[config.mk]
export PLATFORM = asap7
export DESIGN_NAME = pcileech_ft601_tx_sched_flat
export DESIGN_NICKNAME = d
export VERILOG_FILES = /design/src/rtl/pcileech_ft601_tx_sched_pkg.sv /design/src/rtl/pcileech_ft601_tx_sched_if.sv /design/src/rtl/pcileech_ft601_tx_sched_arb.sv /design/src/rtl/pcileech_ft601_tx_sched.sv /design/src/flat_wrapper.sv
export SDC_FILE = /design/constraint.sdc
export NUM_CORES = 1
export LEC_CHECK = 0
export BUFFER_PORTS_ARGS = -buffer_cell BUFx2_ASAP7_75t_R
export CAP_MARGIN = 20
export CORE_ASPECT_RATIO = 1.2
export CORE_MARGIN = 1
export CORE_UTILIZATION = 62
export CORNER = TC
export CTS_CLUSTER_SIZE = 24
export DETAILED_ROUTE_END_ITERATION = 7
export GPL_ROUTABILITY_DRIVEN = 0
export MAX_ROUTING_LAYER = M5
export PLACE_DENSITY = 0.87
export SLEW_MARGIN = 20
export SYNTH_ARGS = -nofsm -noshare
export SYNTH_HDL_FRONTEND = slang
export SYNTH_SLANG_ARGS = --single-unit
export TNS_END_PERCENT = 1
[constraint.sdc]
# times in ps, capacitances in fF
create_clock -name clk -period 770 [get_ports clk]
set_input_delay 231 -clock clk [delete_from_list [all_inputs] [get_ports clk]]
set_output_delay 231 -clock clk [all_outputs]
set_load 1 [all_outputs]
[src/rtl/pcileech_ft601_tx_sched_pkg.sv]
// Shared types and constants for the FT601 upstream scheduler.
//   MAGIC_DEF   : default value of tag dword bits [31:28]
//   TAG_EMPTY   : tag nibble of an unfilled frame slot
//   FRAME_SLOTS : data dwords per 256-bit frame
//   tag_nib_t   : per-slot tag nibble {last, src id}
package pcileech_tx_pkg;
  localparam logic [3:0] MAGIC_DEF   = 4'hE;
  localparam logic [3:0] TAG_EMPTY   = 4'hF;
  localparam int         FRAME_SLOTS = 7;

  typedef struct packed {
    logic       last;
    logic [2:0] src;
  } tag_nib_t;

  typedef enum logic [1:0] {S_IDLE, S_ARB, S_XFER} sched_state_t;
endpackage

[src/rtl/pcileech_ft601_tx_sched_if.sv]
// Source/sink bundle of the FT601 upstream scheduler.
//   src_data/src_last/src_valid/src_ready : NUM_SRC dword streams (source i at index i)
//   out_afull                             : downstream FIFO almost full
//   out_data/out_valid                    : 256-bit frame write strobe
//   busy                                  : activity indication
// master = stream producers + downstream FIFO side, slave = scheduler.
interface pcileech_ft601_tx_sched_if #(parameter int NUM_SRC = 3);
  logic [NUM_SRC-1:0][31:0] src_data;
  logic [NUM_SRC-1:0]       src_last;
  logic [NUM_SRC-1:0]       src_valid;
  logic [NUM_SRC-1:0]       src_ready;
  logic                     out_afull;
  logic [255:0]             out_data;
  logic                     out_valid;
  logic                     busy;

  modport master (output src_data, src_last, src_valid, out_afull,
                  input  src_ready, out_data, out_valid, busy);
  modport slave  (input  src_data, src_last, src_valid, out_afull,
                  output src_ready, out_data, out_valid, busy);
endinterface

[src/rtl/pcileech_ft601_tx_sched_arb.sv]
// Round-robin pick: first requester at or after i_ptr, wrapping NUM_SRC-1 -> 0.
//   i_req     : request vector
//   i_ptr     : search start (always < NUM_SRC)
//   o_gnt_idx : encoded winner
//   o_gnt_any : some requester was found
module pcileech_rr_arb #(
  parameter int NUM_SRC = 3
) (
  input  logic [NUM_SRC-1:0] i_req,
  input  logic [2:0]         i_ptr,
  output logic [2:0]         o_gnt_idx,
  output logic               o_gnt_any
);
  logic [3:0] w_idx;

  always_comb begin
    o_gnt_idx = '0;
    o_gnt_any = 1'b0;
    w_idx     = '0;
    for (int off = 0; off < NUM_SRC; off++) begin
      // ptr+off < 2*NUM_SRC, so one subtraction wraps it
      w_idx = {1'b0, i_ptr} + 4'(off);
      if (w_idx >= 4'(NUM_SRC)) w_idx = w_idx - 4'(NUM_SRC);
      for (int j = 0; j < NUM_SRC; j++)
        if (!o_gnt_any && (w_idx == 4'(j)) && i_req[j]) begin
          o_gnt_any = 1'b1;
          o_gnt_idx = 3'(j);
        end
    end
  end
endmodule

[src/rtl/pcileech_ft601_tx_sched.sv]
// FT601 upstream scheduler: per-packet round-robin over NUM_SRC dword streams,
// packing accepted dwords into 256-bit frames (tag dword + 7 data dwords).
// Partial frames are flushed after TIMEOUT_CYC cycles without an accept.
//   clk : FT601 clock
//   rst : synchronous, active-high reset
//   bus : slave side of the source/sink bundle
module pcileech_ft601_tx_sched
  import pcileech_tx_pkg::*;
#(
  parameter int         NUM_SRC     = 3,
  parameter int         TIMEOUT_CYC = 64,
  parameter logic [3:0] MAGIC       = MAGIC_DEF
) (
  input  logic                         clk,
  input  logic                         rst,
  pcileech_ft601_tx_sched_if.slave     bus
);
  localparam int TW = $clog2(TIMEOUT_CYC);
  // timer holds the idle cycles already elapsed; the flush decision is taken in
  // the idle cycle that makes out_valid land TIMEOUT_CYC cycles after the last accept
  localparam logic [TW-1:0] TO_LAST = TW'(TIMEOUT_CYC - 2);
  localparam logic [4*FRAME_SLOTS-1:0] EMPTY_TAGS = {FRAME_SLOTS{TAG_EMPTY}};

  sched_state_t                    r_state, w_state_nxt;
  logic [2:0]                      r_grant, r_rr, r_slot;
  tag_nib_t [FRAME_SLOTS-1:0]      r_tags, w_tags;
  logic [FRAME_SLOTS-1:0][31:0]    r_data, w_data;
  logic [TW-1:0]                   r_timer;
  logic [255:0]                    r_out_data;
  logic                            r_out_valid;

  logic [2:0]  w_arb_idx;
  logic        w_arb_any;
  logic        w_sel_valid, w_sel_last, w_acc, w_full, w_to, w_emit;
  logic [31:0] w_sel_data;

  pcileech_rr_arb #(.NUM_SRC(NUM_SRC)) u_arb (
    .i_req     (bus.src_valid),
    .i_ptr     (r_rr),
    .o_gnt_idx (w_arb_idx),
    .o_gnt_any (w_arb_any)
  );

  // mux of the granted source
  always_comb begin
    w_sel_valid = 1'b0;
    w_sel_last  = 1'b0;
    w_sel_data  = '0;
    for (int i = 0; i < NUM_SRC; i++)
      if (r_grant == 3'(i)) begin
        w_sel_valid = bus.src_valid[i];
        w_sel_last  = bus.src_last[i];
        w_sel_data  = bus.src_data[i];
      end
  end

  assign w_acc = (r_state == S_XFER) && w_sel_valid && !bus.out_afull;

  always_comb begin
    for (int i = 0; i < NUM_SRC; i++)
      bus.src_ready[i] = w_acc && (r_grant == 3'(i));
  end

  // frame contents after merging this cycle's accept
  always_comb begin
    w_tags = r_tags;
    w_data = r_data;
    if (w_acc)
      for (int k = 0; k < FRAME_SLOTS; k++)
        if (r_slot == 3'(k)) begin
          w_tags[k] = '{last: w_sel_last, src: r_grant};
          w_data[k] = w_sel_data;
        end
  end

  assign w_full = w_acc && (r_slot == 3'(FRAME_SLOTS - 1));
  assign w_to   = !w_acc && (r_slot != 3'd0) && (r_timer == TO_LAST);
  assign w_emit = w_full || w_to;

  always_comb begin
    w_state_nxt = r_state;
    unique case (r_state)
      S_IDLE:  if (|bus.src_valid) w_state_nxt = S_ARB;
      // requesters never drop before their first accept, so w_arb_any is
      // normally set; fall back to IDLE rather than grant nobody
      S_ARB:   w_state_nxt = w_arb_any ? S_XFER : S_IDLE;
      S_XFER:  if (w_acc && w_sel_last) w_state_nxt = S_IDLE;
      default: w_state_nxt = S_IDLE;
    endcase
  end

  always_ff @(posedge clk) begin
    if (rst) begin
      r_state     <= S_IDLE;
      r_grant     <= '0;
      r_rr        <= '0;
      r_slot      <= '0;
      r_tags      <= EMPTY_TAGS;
      r_data      <= '0;
      r_timer     <= '0;
      r_out_data  <= '0;
      r_out_valid <= 1'b0;
    end else begin
      r_state     <= w_state_nxt;
      r_out_valid <= w_emit;
      if (r_state == S_ARB && w_arb_any) begin
        r_grant <= w_arb_idx;
        r_rr    <= (w_arb_idx == 3'(NUM_SRC - 1)) ? 3'd0 : w_arb_idx + 3'd1;
      end
      if (w_emit) begin
        r_out_data <= {w_data, MAGIC, w_tags};
        r_tags     <= EMPTY_TAGS;
        r_data     <= '0;
        r_slot     <= '0;
      end else begin
        r_tags <= w_tags;
        r_data <= w_data;
        if (w_acc) r_slot <= r_slot + 3'd1;
      end
      if (w_acc || w_emit || r_slot == 3'd0) r_timer <= '0;
      else                                   r_timer <= r_timer + TW'(1);
    end
  end

  assign bus.out_data  = r_out_data;
  assign bus.out_valid = r_out_valid;
  assign bus.busy      = (r_slot != 3'd0) || (r_state != S_IDLE);
endmodule

[src/flat_wrapper.sv]
// flat-port wrapper written by rule: the top's interface ports become plain ports
module pcileech_ft601_tx_sched_flat import pcileech_tx_pkg::*;
#(
  parameter int         NUM_SRC     = 3,
  parameter int         TIMEOUT_CYC = 64,
  parameter logic [3:0] MAGIC       = MAGIC_DEF
)
  (clk, rst, bus_src_data, bus_src_last, bus_src_valid, bus_out_afull, bus_src_ready, bus_out_data, bus_out_valid, bus_busy);
  pcileech_ft601_tx_sched_if #(.NUM_SRC(NUM_SRC)) bus_i ();
  input  logic clk;
  input  logic rst;
  input wire logic [$bits(bus_i.src_data)-1:0] bus_src_data;
  input wire logic [$bits(bus_i.src_last)-1:0] bus_src_last;
  input wire logic [$bits(bus_i.src_valid)-1:0] bus_src_valid;
  input wire logic [$bits(bus_i.out_afull)-1:0] bus_out_afull;
  output wire logic [$bits(bus_i.src_ready)-1:0] bus_src_ready;
  output wire logic [$bits(bus_i.out_data)-1:0] bus_out_data;
  output wire logic [$bits(bus_i.out_valid)-1:0] bus_out_valid;
  output wire logic [$bits(bus_i.busy)-1:0] bus_busy;
  assign bus_i.src_data = bus_src_data;
  assign bus_i.src_last = bus_src_last;
  assign bus_i.src_valid = bus_src_valid;
  assign bus_i.out_afull = bus_out_afull;
  assign bus_src_ready = bus_i.src_ready;
  assign bus_out_data = bus_i.out_data;
  assign bus_out_valid = bus_i.out_valid;
  assign bus_busy = bus_i.busy;
  pcileech_ft601_tx_sched #(.NUM_SRC(NUM_SRC), .TIMEOUT_CYC(TIMEOUT_CYC), .MAGIC(MAGIC)) u_core (.clk(clk), .rst(rst), .bus(bus_i));
endmodule
# Yosys cells after proc, flatten, opt, wreduce, memory -nomap -nowiden
# Cells that the tools add are included.
dict set report word_totals {
  regBits 525
  in_bits 105
}
dict set report op_classes {
  reduce_logical 53
  magnitude_cmp 3
  mux 50
  n_eq_ne 20
  add_sub_neg 8
}
# operator n
set op_table {}
lappend op_table {{32-bit 2-to-1 mux} 10}
lappend op_table {{224-bit 2-to-1 mux} 1}
lappend op_table {{4-bit 2-to-1 mux} 10}
lappend op_table {{28-bit 2-to-1 mux} 1}
lappend op_table {{1-bit logical AND} 27}
lappend op_table {{3-bit 2-to-1 mux} 8}
lappend op_table {{1-bit 2-to-1 mux} 16}
lappend op_table {{3-bit by 2-bit == test with 1-bit output, second input constant} 4}
lappend op_table {{4-bit by 1-bit == test with 1-bit output, second input constant} 3}
lappend op_table {{4-bit by 2-bit == test with 1-bit output, second input constant} 3}
lappend op_table {{4-bit logical NOT} 3}
lappend op_table {{1-bit logical NOT} 10}
lappend op_table {{3-bit == test, second input constant} 3}
lappend op_table {{4-bit by 2-bit greater-or-equal comparator with 1-bit output, second input constant} 2}
lappend op_table {{4-bit by 2-bit subtractor with 4-bit output, second input constant} 2}
lappend op_table {{3-bit by 1-bit adder with 3-bit output, second input constant} 2}
lappend op_table {{6-bit by 1-bit adder with 6-bit output, second input constant} 1}
lappend op_table {{3-bit by 1-bit == test with 1-bit output, second input constant} 2}
lappend op_table {{6-bit == test, second input constant} 1}
lappend op_table {{3-bit logical NOT} 2}
lappend op_table {{2-bit 2-to-1 mux} 3}
lappend op_table {{2-bit case mux with 3 select lines} 1}
lappend op_table {{3-bit by 1-bit adder with 4-bit output, second input constant} 1}
lappend op_table {{3-bit by 2-bit adder with 4-bit output, second input constant} 1}
lappend op_table {{other kinds (13)} 17}

# Logic depth before layout (Yosys ltp)
# Gate-level depths: netlist of run 1.
dict set report logic_depth {
  depth_word 39
  mapped_depth 10
}

# Cells and area by module
# A second synthesis of run 1 with hierarchy kept.
dict set report unflattened {
  hier_cells 2213
  hier_area_um2 305.261
}
# mod area_each_um2 n_inst cells_per_inst seq_area_each_um2
set by_module_without_submodules {}
lappend by_module_without_submodules {pcileech_ft601_tx_sched 303.628 1 2196 152.507}
lappend by_module_without_submodules {pcileech_rr_arb 1.633 1 17 0.000}

# Worst setup path after synthesis of run 1
# OpenSTA, ideal clock, no wires.
dict set report synth_path {
  path_type {input-to-output}
  startpoint {in bus_src_valid[2]}
  endpoint {out bus_src_ready[0]}
  required_ps 539.0
  path_buffers 1
  cell_stages 5
  arrival_time_ps 355.2
  path_slack_ps 183.8
  path_cell_list {AO21x1 > AND4x1 > BUFx2 > AND2x2 > AND3x1}
}
dict set report synth_via {
  elab_chain_cells 4
}
# element line_no
set synth_lines {}
lappend synth_lines {{from (decl)} flat_wrapper.sv:14} ;# input wire logic [$bits(bus_i.src_valid)-1:0] bus_src_valid;
lappend synth_lines {{1-bit 2-to-1 mux} pcileech_ft601_tx_sched.sv:50} ;# if (r_grant == 3'(i)) begin
lappend synth_lines {{1-bit logical AND (2 in a row)} pcileech_ft601_tx_sched.sv:57} ;# assign w_acc = (r_state == S_XFER) && w_sel_valid && !bus.out_afull;
lappend synth_lines {{1-bit logical AND} pcileech_ft601_tx_sched.sv:61} ;# bus.src_ready[i] = w_acc && (r_grant == 3'(i));
lappend synth_lines {{to (decl)} flat_wrapper.sv:16} ;# output wire logic [$bits(bus_i.src_ready)-1:0] bus_src_ready;
# Every way passes these cells.

# Worst setup path in the final report of run 1
# Ends and elaborated chain as after synthesis.

==> results of run 1 <==
sequential cells by signal, indices dropped and copies added (netlist names), 2 cells and up:
register             count
u_core.bus.out_data    253
u_core.r_timer           6
u_core.r_rr              2
u_core.r_data          224
u_core.r_state           2
u_core.r_tags           28
u_core.r_slot            3
layout make-up:
cell class,count,share of cell area
timing repair buffer,408,0.0932
clock buffer,35,0.0280
sequential,520,0.448
multi-input combinational,1201,0.379
inverter,276,0.0357
tie,1,0.000129
tap,182,0.0157
clock inverter,3,0.000732
how the worst min path moves through the flow:
stage / from / to / cells after the start
2_1_floorplan: u_core.r_tags[24] / u_core.r_tags[24] / 1
3_3_place_gp: u_core.r_tags[24] / u_core.r_tags[24] / 1
3_5_place_dp: u_core.r_tags[24] / u_core.r_tags[24] / 1
4_1_cts: u_core.r_tags[27] / u_core.r_tags[27] / 1
5_1_grt: u_core.r_tags[24] / u_core.r_tags[24] / 1
6_report: u_core.bus.out_data[53] / u_core.bus.out_data[53] / 1
cells in the final DEF (no fill, tap or decap), drive strengths merged:
cell,netlist,routed
AND2,77,77
AND3,11,11
AND4,3,3
AND5,2,2
AO21,252,252
AO211,1,1
AO22,35,35
AO221,35,35
AO32,6,6
AOI21,36,36
AOI211,4,4
BUF,199,443
DFFHQN,520,520
INV,276,279
NAND2,65,65
NOR2,432,432
OA21,2,2
OA211,2,2
OAI21,7,7
OAI22,210,210
OR2,2,2
OR3,9,9
OR4,2,2
OR5,5,5
TIELO,1,1
XNOR2,1,1
XOR2,2,2
per-stage QoR:
stage	worst slack (ps)	power (mW)	utilization	cell area, sq um
2_1_floorplan	184	0.958	-	315
3_3_place_gp	130	0.978	0.652	329
3_5_place_dp	129	0.979	0.652	329
4_1_cts	128	1.47	0.672	339
5_1_grt	123	1.49	0.672	339
6_report	127	1.47	0.672	339
per-layer routing:
layer	vias up	track usage	part of all wire
M3	1226	0.275	0.49
M4	201	0.0377	0.10
M2	10778	0.309	0.37
M7	-	-	0
M5	0	0.0277	0.032
M6	0	-	0
M1	7571	-	-
critical path, stage by stage:
cell    delay (ps)
BUFx2           23
AO21x1          23
AND4x1          55
AND2x2          33
AND3x1          26
BUFx2           20
cells by family (layout without fill, tap and decap cells):
logic type,count (synthesis),after routing,synth area share
AOI/OAI and AO/OA,590,590,0.220
other,1,1,0.000139
buffers and inverters,475,722,0.112
DFF,520,520,0.481
xor gates and xnor gates,3,3,0.00153
and+or+nand+nor,608,608,0.185
power groups by stage:
stage	sequential, mW	combinational [mW]	clock (mW)
after global routing	0.804	0.148	0.541
after detailed placement	0.836	0.144	0
after CTS	0.808	0.144	0.520
after floorplan	0.835	0.123	0
after global placement	0.835	0.142	0
final	0.806	0.145	0.520
==> flow_summary.ini, run 1 <==
[routing]
vias = 19776
drt_iter0_drc = 651
wire_per_inst_microns = 2.61
wirelength_microns = 6850
detail-route-antenna-nets = 0
viasPerCell = 7.53
wl_m3_microns = 3370
drc = 0
wl_m2_microns = 2560
m4_length_microns = 698
drt-pass1-iter-count = 4

[sta]
skew_ps = 10.4
period_share = 0.835
final_max_slew_viol_count = 0
worstMarginPinSlew_ps = 261
setup_violations = 0
rsz0062_at_grt = no
hold_ws_ps = 51.9
fin_crit_ps = 643
fin_tns_setup_ps = 0
slew_headroom = 0.186
fmax_ghz = 1.55
hold_viol = 0

[floorplanning]
ios = 366
die_h_microns = 26.7
std_cell_rows = 91
coreArea_sq_um = 504
chipWidth_microns = 22.6
initial_core_util = 0.625
design.die.area_sq_um = 603

[worst_setup_path]
crit_type = input pin to primary output
cp-startpoint = bus_src_valid[2]
cp-start-kind = input pin
rr_startpoint = u_core.r_rr[1]
crit_path_end = bus_src_ready[0]
reg2reg_slack_ps = 224
crit_arrival_ps = 412
reg2reg_depth = 8
r2r_end = u_core.bus.out_data[151]
end_kind = primary output
cp_max_fo = 7
required_ps = 539

[final_layout]
ff_latch_area_sq_um = 152
fillCellCount = 2332
final_cell_count_no_fill = 2626
multi_input_area_sq_um = 128
drive_above_1_share = 0.252
area_growth_pct = 7.38
nets = 2539
diodes = 0

[synth]
yosys-top-cells-count = 520 x DFFHQNx1, 352 x NOR2x1, 276 x INVx1, 251 x AO21x1, 210 x OAI22x1
synth-seq-cells = 520
syn_nets = 2302
synth-main-ff-cell = DFFHQNx1
async_flop_share = 0
ys_types = 33
yosysMostFrequentCell = DFFHQNx1
synthCells = 2197
yosysSeqAreaShare = 0.481
syn_area_sq_um = 315
synthTopCellsByArea = DFFHQNx1 48%, NOR2x1 9.8%, OAI22x1 9.7%
yosysTopAreaCellShare = 0.481
synth_largest_area_cell = DFFHQNx1
synth.avg_cell_area_sq_um = 0.144
yosysWarnings = 1

[placement]
dp.cells = 2588
port_buffers = 364
dp_hpwl_microns = 4720

[clock_network]
cts_buffers = 26
cts_tree = built
clockBufferDepth = 3
ctsResizeCount = 0
clock_latency_ps = 97
cts.sinks = 520
hold_buffers = 0
root_buffer = BUFx8
clk_pin_slew_ps = 20
cts_setup_buffers = 0
htreeDepth = 1

[grt]
track_usage = 0.173
grt_max_degree = 73
grt_pass1_wl_microns = 10100
grt_pass1_vias = 18364
grt.overflow.total = 0

[status]
status = finished clean

[power_and_ir_drop]
comb_power_share = 0.099
p_int_mw = 1.10
p_sw_frac = 0.253
p_seq_frac = 0.548
clock_power_share = 0.354
p_switching_mw = 0.373
p_per_area_mw_per_mm2 = 4350
ir_worst_vdd_mv = 1.93
p_leak_nw = 314

[worst_hold_path]
min-delay-path-class = flip-flop to flip-flop

[job]
drv_cap = 0
Power figures use the tool's default switching activity.
==> inputs of run 2 (changes only) <==
- CORE_UTILIZATION: 62 -> 52
- PLACE_DENSITY: 0.87 -> 0.78
- clock period: 770 -> 556 ps (I/O delays scaled with it)
==> run 2 against run 1 <==
Clock power rose by 44%. Flip-flop and latch count did not move. Sequential power rose by 39%. Clock skew fell by 0.12 ps. Combinational power rose by 40%. Via count fell by 0.80%. Largest cell class unchanged. Final cell count rose by 1.3%. Setup slack got worse by 110 ps. Die area rose by 18%. Non-clock buffer count rose by 11. First-iteration DRC count fell by 13%. Sequential share of layout area fell by 0.46 points.
==> flow_summary.ini, run 2 (synthesis gave the netlist of run 1 again) <==
[status]
status = finished clean

[worst_setup_path]
path_depth = 6
critical-path-slowest-cell = AND4x1
crit_arrival_ps = 373
reg2reg_depth = 8
cp-startpoint = u_core.r_grant[1]
crit_family = simple AND/OR/NAND/NOR gates
required_ps = 389
r2r_end = u_core.r_data[178]
crit_path_end = bus_src_ready[1]
crit_chain = BUFx3, AO21x1, AND4x1, AND2x2, AND3x1, BUFx2
crit_type = flip-flop to primary output
rr_startpoint = u_core.r_grant[1]
cp_max_fo = 37
cpPeakStageDelay_ps = 57
cp-start-kind = flip-flop
path_buf_inv = 2
reg2reg_slack_ps = 60
end_kind = primary output

[sta]
final_max_slew_viol_count = 0
hold_ws_ps = 50.2
fin_crit_ps = 540
rsz0062_at_grt = no
period_share = 0.971
fmax_ghz = 1.85
setup_violations = 0
hold_viol = 0
skew_ps = 10.3
slew_headroom = 0.0250
worstMarginPinSlew_ps = 312
fin_tns_setup_ps = 0

[floorplanning]
chipWidth_microns = 24.5
coreArea_sq_um = 599
ios = 366
design.die.area_sq_um = 709
initial_core_util = 0.526
std_cell_rows = 99
die_h_microns = 29.0

[power_and_ir_drop]
finalPower_mw = 2.07
p_per_area_mw_per_mm2 = 6060
p_leak_nw = 320
ir_worst_vdd_mv = 2.84

[routing]
wire_per_inst_microns = 2.68
drt-pass1-iter-count = 4
drc = 0
wirelength_microns = 7140
viasPerCell = 7.38
wl_m2_microns = 2760
detail-route-antenna-nets = 0
drt_iter0_drc = 567
vias = 19618
wl_m3_microns = 3500
m4_length_microns = 668

[final_layout]
fillCellCount = 2911
diodes = 0
largest_register_ffs = 253
drive_above_1_share = 0.257
nets = 2551
final_common_cell = DFFHQNx1
area_growth_pct = 8.49
layout_common_cells = 520 x DFFHQNx1, 368 x BUFx2, 352 x NOR2x1

[clock_network]
clock_latency_ps = 98
root_buffer = BUFx8
htreeDepth = 1
clk_pin_slew_ps = 18
cts_buffers = 27
cts_setup_buffers = 0
cts.sinks = 520
cts_tree = built
clockBufferDepth = 3
hold_buffers = 0
ctsResizeCount = 0

[job]
drv_cap = 0

[grt]
grt_pass1_wl_microns = 10400
grt_max_degree = 82
grt.overflow.total = 0
track_usage = 0.155
grt_pass1_vias = 18181

[placement]
dp_hpwl_microns = 4910
port_buffers = 364

[worst_hold_path]
min-delay-path-class = flip-flop to flip-flop
## run 2: changes by cell type in the layout (fill, tap and decap cells not counted)
cell / previous run / this run
BUFx10: 3 / 5
BUFx2: 366 / 368
BUFx24: 1 / 3
BUFx3: 26 / 29
BUFx4f: 4 / 7
BUFx6f: 16 / 20
CKINVDCx12: 0 / 1
INVx1: 276 / 275
INVx2: 0 / 1
INVx5: 1 / 0
INVx6: 0 / 1
## run 2: layer usage
layer / global-route usage / up-vias / share of wire
M1: - / 7600 / -
M2: 0.274 / 10677 / 0.39
M3: 0.246 / 1136 / 0.49
M4: 0.0364 / 205 / 0.094
M5: 0.0220 / 0 / 0.030
M6: - / 0 / 0
M7: - / - / 0
## run 2: layout make-up
| class | instances | area, sq um | share of cell area |
|---|---|---|---|
| repair buffers | 419 | 33.7 | 0.0985 |
| well taps | 198 | 5.77 | 0.0169 |
| inverters | 276 | 12.1 | 0.0353 |
| clock buffers | 40 | 9.97 | 0.0292 |
| clock inverters | 4 | 0.642 | 0.00188 |
| multi-input cells | 1201 | 128 | 0.375 |
| flip-flops and latches | 520 | 152 | 0.443 |
| tie cells | 1 | 0.0437 | 0.000128 |
## run 2: worst min path at each step
stage                      start           endpoint  slack, ps  cells after the start
3_5_place_dp   u_core.r_tags[27]  u_core.r_tags[27]         51                      1
4_1_cts        u_core.r_tags[27]  u_core.r_tags[27]         51                      1
3_3_place_gp   u_core.r_tags[27]  u_core.r_tags[27]         50                      1
5_1_grt        u_core.r_tags[27]  u_core.r_tags[27]         52                      1
6_report       u_core.r_tags[27]  u_core.r_tags[27]         50                      1
2_1_floorplan  u_core.r_tags[24]  u_core.r_tags[24]         49                      1
## run 2: report_power, final
| group | internal, mW | total [mW] | leakage [nW] | switching (mW) |
|---|---|---|---|---|
| registers | 1.11 | 1.12 | 114 | 0.00325 |
| logic | 0.0502 | 0.203 | 191 | 0.152 |
| clock network | 0.375 | 0.751 | 15.9 | 0.376 |
| total | 1.54 | 2.07 | 320 | 0.531 |
## run 2: stage by stage
| step | instances | area (sq um) | utilization | setup WS [ps] |
|---|---|---|---|---|
| after floorplan | 2197 | 315 | - | 98.2 |
| after global placement | 2615 | 331 | 0.553 | 45.1 |
| after detailed placement | 2615 | 331 | 0.553 | 41.2 |
| after CTS | 2659 | 342 | 0.571 | 15.8 |
| after global routing | 2659 | 342 | 0.571 | 3.82 |
| final | 2659 | 342 | 0.571 | 16.4 |
==> inputs of run 3 (changes only) <==
- clock period: 556 -> 480 ps (I/O delays scaled with it)
==> run 3 against run 2 <==
Die area stayed put. Core utilization up 0.27 points. Final cell count is 0.71% higher. Via count is 1.2% higher. Sequential power is 15% higher. Hold slack worse by 0.18 ps. Clock power grew 13%. Clock skew up 1.8 ps. Combinational power is 17% higher. Global-route usage increased by 0.076 points.
==> flow_summary.ini, run 3 (synthesis gave the netlist of run 1 again) <==
[worst_setup_path]
critical-path-slowest-cell = DFFHQNx1
path_buf_inv = 2
crit_arrival_ps = 330
required_ps = 336
cp-start-kind = flip-flop
cpPeakStageDelay_ps = 65
crit_type = flip-flop to primary output
reg2reg_slack_ps = 73
end_kind = primary output
crit_family = flip-flops
cp_max_fo = 6
crit_chain = INVx1, AO211x2, AND2x2, AND3x1, BUFx2

[routing]
wirelength_microns = 7150
wl_m3_microns = 3530
detail-route-antenna-nets = 0
drt_iter0_drc = 631
wire_per_inst_microns = 2.67
m4_length_microns = 657
wl_m2_microns = 2770
drt-pass1-iter-count = 4
viasPerCell = 7.41
vias = 19849
drc = 0

[floorplanning]
design.die.area_sq_um = 709
std_cell_rows = 99
chipWidth_microns = 24.5
die_h_microns = 29.0
ios = 366
coreArea_sq_um = 599
initial_core_util = 0.526

[clock_network]
hold_buffers = 0
htreeDepth = 1
root_buffer = BUFx8
clock_latency_ps = 100
cts_tree = built
cts_buffers = 26
clockBufferDepth = 3
clk_pin_slew_ps = 19
cts.sinks = 520

[final_layout]
area_growth_pct = 9.01
final_common_cell = DFFHQNx1
final_cell_count_no_fill = 2678
design_area_sq_um = 344
largest_register_ffs = 253
drive_above_1_share = 0.264
diodes = 0
nets = 2573
ff_latch_area_sq_um = 152
fillCellCount = 2949
multi_input_area_sq_um = 128
layout_common_cells = 519 x DFFHQNx1, 366 x BUFx2, 352 x NOR2x1

[sta]
hold_viol = 0
worstMarginPinSlew_ps = 192
slew_headroom = 0.401
fmax_ghz = 2.11
period_share = 0.988
worst_slack_ps = 5.54
skew_ps = 12.0
setup_violations = 0
rsz0062_at_grt = yes
fin_tns_setup_ps = 0
final_max_slew_viol_count = 0
fin_crit_ps = 474

[power_and_ir_drop]
p_leak_nw = 324
p_per_area_mw_per_mm2 = 6910
p_switching_mw = 0.599
comb_power_share = 0.100
p_seq_frac = 0.544
p_sw_frac = 0.252
clock_power_share = 0.356
ir_worst_vdd_mv = 3.27
p_int_mw = 1.78

[grt]
grt.overflow.total = 0
track_usage = 0.156
grt_pass1_wl_microns = 10500
grt_pass1_vias = 18342
grt_max_degree = 72

[placement]
dp.cells = 2637
placed_area_sq_um = 334
dp_slack_ps = 1.92
port_buffers = 364
dp_hpwl_microns = 5090

[job]
drv_cap = 0

[status]
status = finished clean

[worst_hold_path]
min-delay-path-class = flip-flop to flip-flop
-- run 3: path summary, 6_finish.rpt --
path                     start                       end  cells past startpoint
max          u_core.r_grant[1]          bus_src_ready[0]                      5
min          u_core.r_tags[25]         u_core.r_tags[25]                      1
max reg2reg     u_core.r_rr[1]  u_core.bus.out_data[112]                      7
min reg2reg  u_core.r_tags[25]         u_core.r_tags[25]                      1
-- run 3: layout make-up --
type / instances / area share
inverter: 276 / 0.0352
tie: 1 / 0.000127
clock buffer: 38 / 0.0286
multi-input combinational: 1201 / 0.373
sequential: 520 / 0.441
timing repair buffer: 442 / 0.104
tap: 198 / 0.0168
clock inverter: 2 / 0.000424
-- run 3: power groups by stage --
stage / combinational, mW / clock [mW] / sequential (mW)
5_1_grt: 0.244 / 0.884 / 1.29
2_1_floorplan: 0.197 / 0 / 1.34
3_3_place_gp: 0.234 / 0 / 1.34
6_report: 0.237 / 0.845 / 1.29
4_1_cts: 0.237 / 0.848 / 1.30
3_5_place_dp: 0.236 / 0 / 1.34
-- run 3: stage by stage --
stage | util | total power [mW] | hold WS (ps)
3_5_place_dp | 0.557 | 1.58 | 50.0
5_1_grt | 0.574 | 2.42 | 52.0
4_1_cts | 0.574 | 2.38 | 50.1
6_report | 0.574 | 2.38 | 50.1
3_3_place_gp | 0.557 | 1.58 | 50.0
2_1_floorplan | - | 1.54 | 48.8
-- run 3: timing repair --
item                       in CTS  in global routing
setup endpoints to repair       2                  3
setup buffers                   1                  0
resized for setup               1                  2
-- run 3: metal layers --
layer / track usage / part of all wire / vias up
M7: - / 0 / -
M6: - / 0 / 0
M5: 0.0198 / 0.027 / 0
M4: 0.0291 / 0.092 / 204
M3: 0.247 / 0.49 / 1149
M2: 0.285 / 0.39 / 10855
M1: - / - / 7641
-- run 3: worst register-to-register path, stage by stage, from the launching register on --
cell and delay [ps]:
DFFHQNx2 69, INVx2 17, BUFx3 60, AO21x1 49, AO22x1 90, NOR2x1 40, AO21x1 39, OAI22x1 19
